`config.mk`:
```
export PLATFORM = ihp-sg13g2
export DESIGN_NAME = spi_target_frontend_flat
export DESIGN_NICKNAME = d
export VERILOG_FILES = /design/src/rtl/spi_target_frontend_if.sv /design/src/rtl/spi_target_frontend.sv /design/src/flat_wrapper.sv
export SDC_FILE = /design/constraint.sdc
export NUM_CORES = 1
export LEC_CHECK = 0
export ABC_AREA = 1
export BUFFER_PORTS_ARGS = -buffer_cell sg13g2_buf_2
export CAP_MARGIN = 20
export CORE_UTILIZATION = 57
export CTS_CLUSTER_SIZE = 8
export DETAILED_ROUTE_END_ITERATION = 8
export PLACE_DENSITY_LB_ADDON = 0.2
export SETUP_SLACK_MARGIN = 0.4
export SLEW_MARGIN = 20
export SYNTH_ARGS = -nofsm -noshare
export SYNTH_HDL_FRONTEND = slang
export SYNTH_SLANG_ARGS = --single-unit
```
`constraint.sdc`:
```
create_clock -name clock_in -period 2.6 [get_ports clock_in]
set_input_delay 0.26 -clock clock_in [delete_from_list [all_inputs] [get_ports clock_in]]
set_output_delay 0.26 -clock clock_in [all_outputs]
set_load 0.05 [all_outputs]
```
`src/rtl/spi_target_frontend_if.sv`:
```
// Pin and register-file bundle for the SPI target front end.
// slave = the front end itself, master = host pins plus register-file side.
interface spi_target_frontend_if;
   logic        spi_sclk_in;
   logic        spi_select_n_in;
   logic        spi_copi_in;
   logic        spi_cipo_out;
   logic [7:0]  op_code_out;
   logic        op_code_valid_out;
   logic [7:0]  operand_out;
   logic        operand_valid_out;
   logic [31:0] operand_count_out;
   logic [7:0]  response_in;
   logic        response_valid_in;

   modport slave (
      input  spi_sclk_in, spi_select_n_in, spi_copi_in, response_in, response_valid_in,
      output spi_cipo_out, op_code_out, op_code_valid_out, operand_out, operand_valid_out,
             operand_count_out
   );

   modport master (
      output spi_sclk_in, spi_select_n_in, spi_copi_in, response_in, response_valid_in,
      input  spi_cipo_out, op_code_out, op_code_valid_out, operand_out, operand_valid_out,
             operand_count_out
   );
endinterface

```
`src/rtl/spi_target_frontend.sv`:
```
// SPI mode-0 target front end: oversampled SCK/CS/COPI, op-code/operand deserialiser,
// CIPO serialiser fed by the register-file response selected at each byte boundary.
module spi_target_frontend #(
   parameter int SYNC_STAGES = 2
) (
   input  logic                  clock_in,
   input  logic                  reset_in,
   spi_target_frontend_if.slave  bus
);
   typedef enum logic [1:0] {WAIT_IDLE, IDLE, OPCODE, OPERAND} state_e;

   logic [SYNC_STAGES-1:0] sclk_sync_q, cs_sync_q, copi_sync_q;
   logic                   sclk_prev_q, cs_prev_q;

   state_e      state_q, state_d;
   logic [2:0]  bit_cnt_q, bit_cnt_d;
   logic [7:0]  shift_q, shift_d;
   logic [7:0]  op_code_q, op_code_d;
   logic        op_valid_q, op_valid_d;
   logic [7:0]  operand_q, operand_d;
   logic        operand_valid_q, operand_valid_d;
   logic [31:0] count_q, count_d;
   logic [7:0]  cipo_sr_q, cipo_sr_d;
   logic        cipo_q, cipo_d;
   logic        boundary_q, boundary_d;

   logic sclk_s, cs_s, copi_s;
   logic sck_rise, sck_fall, cs_rise, cs_fall;
   logic [7:0] rx_byte, resp_sel;

   assign sclk_s   = sclk_sync_q[SYNC_STAGES-1];
   assign cs_s     = cs_sync_q[SYNC_STAGES-1];
   assign copi_s   = copi_sync_q[SYNC_STAGES-1];
   assign sck_rise = sclk_s & ~sclk_prev_q;
   assign sck_fall = ~sclk_s & sclk_prev_q;
   assign cs_rise  = cs_s & ~cs_prev_q;
   assign cs_fall  = ~cs_s & cs_prev_q;
   assign rx_byte  = {shift_q[6:0], copi_s};
   assign resp_sel = bus.response_valid_in ? bus.response_in : 8'h00;

   always_ff @(posedge clock_in) begin
      if (reset_in) begin
         sclk_sync_q     <= '0;
         cs_sync_q       <= '0;
         copi_sync_q     <= '0;
         sclk_prev_q     <= 1'b0;
         cs_prev_q       <= 1'b0;
         state_q         <= WAIT_IDLE;
         bit_cnt_q       <= '0;
         shift_q         <= '0;
         op_code_q       <= '0;
         op_valid_q      <= 1'b0;
         operand_q       <= '0;
         operand_valid_q <= 1'b0;
         count_q         <= '0;
         cipo_sr_q       <= '0;
         cipo_q          <= 1'b0;
         boundary_q      <= 1'b0;
      end else begin
         sclk_sync_q     <= {sclk_sync_q[SYNC_STAGES-2:0], bus.spi_sclk_in};
         cs_sync_q       <= {cs_sync_q[SYNC_STAGES-2:0], bus.spi_select_n_in};
         copi_sync_q     <= {copi_sync_q[SYNC_STAGES-2:0], bus.spi_copi_in};
         sclk_prev_q     <= sclk_s;
         cs_prev_q       <= cs_s;
         state_q         <= state_d;
         bit_cnt_q       <= bit_cnt_d;
         shift_q         <= shift_d;
         op_code_q       <= op_code_d;
         op_valid_q      <= op_valid_d;
         operand_q       <= operand_d;
         operand_valid_q <= operand_valid_d;
         count_q         <= count_d;
         cipo_sr_q       <= cipo_sr_d;
         cipo_q          <= cipo_d;
         boundary_q      <= boundary_d;
      end
   end

   always_comb begin
      state_d         = state_q;
      bit_cnt_d       = bit_cnt_q;
      shift_d         = shift_q;
      op_code_d       = op_code_q;
      op_valid_d      = op_valid_q;
      operand_d       = operand_q;
      operand_valid_d = operand_valid_q;
      count_d         = count_q;
      cipo_sr_d       = cipo_sr_q;
      cipo_d          = cipo_q;
      boundary_d      = boundary_q;

      case (state_q)
         // Only arm after seeing CS high, so a reset mid-transfer never joins it halfway.
         WAIT_IDLE: if (cs_s) state_d = IDLE;
         IDLE: begin
            if (cs_fall) begin
               state_d    = OPCODE;
               bit_cnt_d  = '0;
               shift_d    = '0;
               count_d    = '0;
               cipo_sr_d  = '0;
               cipo_d     = 1'b0;
               boundary_d = 1'b0;
            end
         end
         default: begin
            if (cs_rise) begin
               state_d         = IDLE;
               bit_cnt_d       = '0;
               shift_d         = '0;
               op_valid_d      = 1'b0;
               operand_valid_d = 1'b0;
               count_d         = '0;
               cipo_sr_d       = '0;
               cipo_d          = 1'b0;
               boundary_d      = 1'b0;
            end else if (sck_rise) begin
               shift_d   = rx_byte;
               bit_cnt_d = 3'(bit_cnt_q + 3'd1);
               if (state_q == OPERAND && bit_cnt_q == 3'd0) operand_valid_d = 1'b0;
               if (bit_cnt_q == 3'd7) begin
                  boundary_d = 1'b1;
                  if (state_q == OPCODE) begin
                     op_code_d  = rx_byte;
                     op_valid_d = 1'b1;
                     state_d    = OPERAND;
                  end else begin
                     operand_d       = rx_byte;
                     operand_valid_d = 1'b1;
                     if (count_q != '1) count_d = count_q + 32'd1;
                  end
               end
            end else if (sck_fall) begin
               // First fall after a byte completes loads the response for the next byte.
               if (boundary_q) begin
                  cipo_sr_d  = resp_sel;
                  cipo_d     = resp_sel[7];
                  boundary_d = 1'b0;
               end else begin
                  cipo_sr_d = {cipo_sr_q[6:0], 1'b0};
                  cipo_d    = cipo_sr_q[6];
               end
            end
         end
      endcase
   end

   assign bus.spi_cipo_out      = cipo_q;
   assign bus.op_code_out       = op_code_q;
   assign bus.op_code_valid_out = op_valid_q;
   assign bus.operand_out       = operand_q;
   assign bus.operand_valid_out = operand_valid_q;
   assign bus.operand_count_out = count_q;
endmodule

```
`src/flat_wrapper.sv`:
```
// flat-port wrapper written by rule: the top's interface ports become plain ports
module spi_target_frontend_flat 
#(
   parameter int SYNC_STAGES = 2
)
  (clock_in, reset_in, bus_spi_sclk_in, bus_spi_select_n_in, bus_spi_copi_in, bus_response_in, bus_response_valid_in, bus_spi_cipo_out, bus_op_code_out, bus_op_code_valid_out, bus_operand_out, bus_operand_valid_out, bus_operand_count_out);
  spi_target_frontend_if bus_i ();
  input  logic clock_in;
  input  logic reset_in;
  input wire logic [$bits(bus_i.spi_sclk_in)-1:0] bus_spi_sclk_in;
  input wire logic [$bits(bus_i.spi_select_n_in)-1:0] bus_spi_select_n_in;
  input wire logic [$bits(bus_i.spi_copi_in)-1:0] bus_spi_copi_in;
  input wire logic [$bits(bus_i.response_in)-1:0] bus_response_in;
  input wire logic [$bits(bus_i.response_valid_in)-1:0] bus_response_valid_in;
  output wire logic [$bits(bus_i.spi_cipo_out)-1:0] bus_spi_cipo_out;
  output wire logic [$bits(bus_i.op_code_out)-1:0] bus_op_code_out;
  output wire logic [$bits(bus_i.op_code_valid_out)-1:0] bus_op_code_valid_out;
  output wire logic [$bits(bus_i.operand_out)-1:0] bus_operand_out;
  output wire logic [$bits(bus_i.operand_valid_out)-1:0] bus_operand_valid_out;
  output wire logic [$bits(bus_i.operand_count_out)-1:0] bus_operand_count_out;
  assign bus_i.spi_sclk_in = bus_spi_sclk_in;
  assign bus_i.spi_select_n_in = bus_spi_select_n_in;
  assign bus_i.spi_copi_in = bus_spi_copi_in;
  assign bus_i.response_in = bus_response_in;
  assign bus_i.response_valid_in = bus_response_valid_in;
  assign bus_spi_cipo_out = bus_i.spi_cipo_out;
  assign bus_op_code_out = bus_i.op_code_out;
  assign bus_op_code_valid_out = bus_i.op_code_valid_out;
  assign bus_operand_out = bus_i.operand_out;
  assign bus_operand_valid_out = bus_i.operand_valid_out;
  assign bus_operand_count_out = bus_i.operand_count_out;
  spi_target_frontend #(.SYNC_STAGES(SYNC_STAGES)) u_core (.clock_in(clock_in), .reset_in(reset_in), .bus(bus_i));
endmodule
```
# == After elaboration in Yosys (flattened, before gate mapping) ==
# Cells that the tools add are included.
# totals
ff_bits,79
in_bits,14
out_inout_bits,51
word_cells,112
# op_classes
addsub,2
n_eq_ne,10
n_mux,48
n_bitwise,12
n_reduce_logical,24
# op_table
operator,count
two-way mux 32 bit,6
one-hot mux 32 bit (2 select lines),1
two-way mux 7 bit,7
"adder 32 x 1 -> 32 bit, second input constant",1
"!= test 32 bit, second input constant",1
one-hot mux 7 bit (2 select lines),2
two-way mux 1 bit,18
nonzero test 4 bit,4
AND reduction 5 bit,3
two-way mux 2 bit,6
AND reduction 4 bit,3
nonzero test 3 bit,4
two-way mux 3 bit,3
two-way mux 8 bit,1
inverter 1 bit,8
one-hot mux 3 bit (2 select lines),1
AND reduction 6 bit,1
nonzero test 2 bit,3
AND 1 bit,4
"== test 2 bit, second input constant",2
"!= test 2 x 1 -> 1 bit, second input constant",2
"!= test 4 bit, second input constant",1
one-hot mux 1 bit (2 select lines),2
one-hot mux 2 bit (2 select lines),1
other kinds (11),11

# == Logic depth before layout (Yosys ltp) ==
# logic_depth
word_depth,7
mapped_depth,17
depth_no_buf,17

# == Worst setup path after synthesis ==
# Ideal clock, no wire load.
# synth_path
path_kind,register to register
start,reg u_core.count_q[1] (netlist: u_core.bus.operand_count_out[1])
end,reg u_core.count_q[6] (netlist: u_core.bus.operand_count_out[6])
setup_ns,0.126
arrival_ns,2.489
required_ns,2.474
setup_slack_ns,-0.015
path_stages_with_launch,17
n_path_buf,1
synth_period_minus_slack_ns,2.615
cell_sequence,dfrbpq_1 > nand2_2 > nor3_2 > nand4_1 > nor3_2 > nand4_1 > nor3_2 > nand4_1 > nor3_1 > nand4_1 > nor3_2 > nand3_1 > nand2_2 > nor2b_2 > buf_8 > nand3_1 > a21oi_1
# synth_between
elab_chain_len,7
word_cells_on_any_way,10
cone_classes,add/sub: 1; eq/ne: 1; mux: 6; reduce/logical: 2
# synth_lines
element,line_no,rtl
start: declaration,spi_target_frontend.sv:22,"logic [31:0] count_q, count_d;"
start signal: assignment,spi_target_frontend.sv:72,count_q <= count_d;
adder 32 x 1 -> 32 bit,spi_target_frontend.sv:130,if (count_q != '1) count_d = count_q + 32'd1;
two-way mux 32 bit,spi_target_frontend.sv:130,
two-way mux 32 bit,spi_target_frontend.sv:123,if (state_q == OPCODE) begin
two-way mux 32 bit,spi_target_frontend.sv:121,if (bit_cnt_q == 3'd7) begin
two-way mux 32 bit,spi_target_frontend.sv:117,end else if (sck_rise) begin
two-way mux 32 bit,spi_target_frontend.sv:107,if (cs_rise) begin
one-hot mux 32 bit (2 select lines),spi_target_frontend.sv:92,case (state_q)
# Parallel ways exist; a longest one is shown, timed or not. The select of a mux whose other input is x is not followed.
# A chain may end at the register's enable or synchronous reset.

# == Final worst setup path ==
# layout_path
start,reg u_core.count_q[1] (netlist: u_core.bus.operand_count_out[1])
end,reg u_core.count_q[24] (netlist: u_core.bus.operand_count_out[24])
# Same word-level chain as after synthesis.

==> impl_metrics.json <==
{
  "timing.clock.skew_ns": 0.00846,
  "detailroute.via_count": 4478,
  "ir_worst_vdd_mv": 4.60,
  "highest_fanout_seen_on_the_critical_path": 5,
  "flow.area_growth_from_synthesis_pct": 41.4,
  "drtIter0Drc": 525,
  "fanout_violations": 1,
  "crit_slowest_cell": "nand4_1",
  "post-place-cells": 618,
  "clock_sink_count": 79,
  "synthesized_area_divided_by_synthesized_cell_count_um2": 15.4,
  "num-nets-final": 734,
  "violations": "fanout limit, setup timing",
  "min_from": "bus_spi_select_n_in",
  "die_h_um": 147,
  "route.detailed.wl_per_inst_um": 26.4,
  "hold_viol_final": 0,
  "num-fill-cells": 419,
  "post_synth_num_cell_types": 28,
  "run_status": "finished, violations left",
  "placement.setup.worst_slack_ns": 0.0544,
  "wl_metal4_um": 2890,
  "coreArea_mm2": 0.0122,
  "route.metal3.wl_um": 6900,
  "ys_top_cells_by_area": "dfrbpq_1 (54%), a21oi_1 (9.5%), nand2_1 (5.6%), nor2_1 (4.5%), inv_1 (4.4%)",
  "critical_path.most_common_cell": "nor3_2",
  "final_max_slew_viol_count": 0,
  "switchingPower_mw": 0.637,
  "p_sw_share_pct": 21.1,
  "floorplan.initialDensity_pct": 58.4,
  "synth_cells": 462,
  "dominantRegCellSynth": "dfrbpq_1",
  "tightest_slew_ns": 0.294,
  "yosys-top-cells-count": "dfrbpq_1 (79), a21oi_1 (75), inv_1 (58)",
  "yosysTopAreaCellShare_pct": 54.3,
  "ctsRootBufferMaster": "buf_4",
  "grt_pass1_wl_um": 25600,
  "die_area_mm2": 0.0216,
  "final_period_minus_worst_setup_slack_ns": 2.83,
  "yosys_register_bits": 79,
  "min_period_over_period_pct": 109,
  "post_synth_instance_area_mm2": 0.00713,
  "critical_path_arrival_ns": 3.04,
  "static-leakage-power_nw": 213,
  "final_layout_size_suffix_gt1_share_pct": 29.3,
  "post-synth-top-count-cell": "dfrbpq_1",
  "report.final.setup_viol": 32,
  "ys.warnings.count": 1,
  "internal_power_mw": 2.38,
  "beginning_of_the_critical_path": "u_core.bus.operand_count_out[1]",
  "post-synth-top-area-cell": "dfrbpq_1",
  "drt-metal2-wl_um": 9580,
  "regToRegStartpoint": "u_core.bus.operand_count_out[1]",
  "critPathRequiredTime_ns": 2.81,
  "clockBufferDepth": 2,
  "globalRouteOverflowTotal": 0,
  "dp_hpwl_um": 10200,
  "combPwrFrac_pct": 13.1,
  "synth_seq_area_share_pct": 54.3,
  "crit_path_max_incr_delay_ns": 0.21,
  "cts_made_buffers": 17,
  "vias_per_cell": 6.11,
  "hp-class": "input pin to flop",
  "antenna_cells_inserted": 0,
  "final_wirelength_um": 19400,
  "cellPowerDensity_mw_per_mm2": 299,
  "grt_antenna_before_repair": 0,
  "worst_skew_pair.late_latency_ns": 0.34,
  "endpoint_kind": "flop",
  "clockPowerShare_pct": 29.2,
  "drv.max_cap_violation_count": 0,
  "grt_start_max_net_pins": 17,
  "grt_use_total_pct": 10.6,
  "clk_transition_reported_paths_ns": 0.04,
  "timing.max_slew.rel_slack_pct": 88.3,
  "grt_pass1_vias": 3926,
  "rsz_0062_raised_after_global_routing": "true",
  "tritoncts": "built",
  "fin_cells": 733,
  "num_io_pins": 65,
  "port_buffers": 64,
  "maxClockFrequency_mhz": 353,
  "setup.worst_path.class": "flop to flop",
  "htreeDepth": 4,
  "standard_cell_rows": 29,
  "tapcell.inserted": 0,
  "route.detailed.drc": 0,
  "timing.critical_path.cells": "nand2_2 > nor3_2 > buf_1 > nand4_1 > nor3_2 > nand4_1 > buf_2 > nor3_2 > nand4_1 > nor3_2 > nand4_1 > buf_2 > nor3_2 > nand3_1 > nand2_2 > buf_2 > inv_4 > buf_8 > a21oi_2 > nand2_2 > o21ai_1",
  "highest-signal-layer": "Metal5",
  "drt-pass1-iter-count": 5,
  "pwr-share-seq_pct": 57.7,
  "finish.instance_area_mm2": 0.0101,
  "timing.final.ws_setup_ns": -0.232,
  "finalWeightedCongestion": 0.489,
  "setup.worst_path.start_class": "flop",
  "fp.dieW_um": 147,
  "detail-route-antenna-nets": 0,
  "place_area_mm2": 0.00838
}
==> worst paths after layout <==
kind | cells after the start | slack [ns] | end
min reg2reg | 1 | 0.28 | u_core.copi_sync_q[1]
max | 21 | -0.23 | u_core.bus.operand_count_out[24]
min | 2 | 0.08 | u_core.cs_sync_q[0]
max reg2reg | 21 | -0.23 | u_core.bus.operand_count_out[24]
==> state kept, by name, indices dropped and copies added, names as in the netlist <==
signal / flops
u_core.sclk_prev_q: 1
u_core.boundary_q: 1
u_core.copi_sync_q: 2
u_core.bus.operand_valid_out: 1
u_core.bus.spi_cipo_out: 1
u_core.cipo_sr_q: 7
u_core.sclk_sync_q: 2
u_core.bus.op_code_out: 8
u_core.cs_sync_q: 2
u_core.bus.operand_out: 8
u_core.state_q: 2
u_core.cs_prev_q: 1
u_core.shift_q: 7
u_core.bus.op_code_valid_out: 1
u_core.bit_cnt_q: 3
u_core.bus.operand_count_out: 32
==> through the flow <==
stage	utilization, %	total power, mW	hold WS (ns)	setup TNS, ns
after floorplan	-	1.98	0.246	0
after global placement	68.6	2.03	0.249	0
after detailed placement	68.6	2.04	0.252	0
after CTS	79.2	2.95	0.0624	0
after global routing	82.6	3.10	0.0474	-9.14
final	82.6	3.02	0.0751	-5.70
==> per-layer routing <==
| layer | track usage (%) | up-vias |
|---|---|---|
| Metal1 | - | 2054 |
| Metal2 | 29.5 | 2045 |
| Metal3 | 13.1 | 377 |
| Metal4 | 2.02 | 2 |
| Metal5 | 0 | - |
==> power groups by stage <==
stage | combinational, mW | clock (mW) | sequential [mW]
after CTS | 0.339 | 0.867 | 1.74
after global routing | 0.427 | 0.933 | 1.75
after global placement | 0.275 | 0 | 1.76
after detailed placement | 0.283 | 0 | 1.76
after floorplan | 0.220 | 0 | 1.76
final | 0.395 | 0.881 | 1.74
==> timing repair <==
item,CTS,global route
resized for setup,49,66
setup buffers,64,19
hold buffers,0,0
pin swaps,26,36
setup endpoints to repair,31,32
==> cell usage in the layout, fill, tap and decap left out <==
cell type and n:
nor3_1 7, o21ai_1 32, nand3b_1 7, nand2_2 25, nand4_1 4, nor4_1 2
or2_2 3, a21o_1 2, nand2_1 32, buf_16 2, nor2_1 34, nor2b_1 12
and2_1 1, buf_2 94, xnor2_1 1, inv_4 2, buf_4 3, a21oi_2 31
inv_2 2, and3_1 2, nand2b_1 7, nor2_2 10, nand3_1 26, inv_1 56
a221oi_1 7, buf_8 27, buf_1 87, tiehi 79, nor3_2 11, dfrbpq_1 75
nor2b_2 1, dfrbpq_2 4, a21oi_1 45
==> critical path: cells and delay by family (launching register included) <==
kind	cells	cell delay, ns
buffers and inverters	6	0.61
AOI/OAI and AO/OA	2	0.12
and+or+nand+nor	13	1.75
DFF	1	0.20
==> logic make-up after synthesis <==
kind of cell / share of synthesized area [%]
flops: 54.3
other cells: 0.102
compound gates: 15.6
xor+xnor: 0.204
buf+inv: 7.74
simple gates: 22.1
==> layout make-up <==
type,instances,area (um^2),share of cell area (%)
flip-flops and latches,79,3880,38.5
multi-input cells,302,3040,30.1
repair buffers,182,1760,17.5
tie cells,79,573,5.69
clock buffers,31,494,4.89
inverters,59,336,3.33
clock inverters,1,5.44,0.0540
No activity file was read; power rests on OpenSTA's default activity.
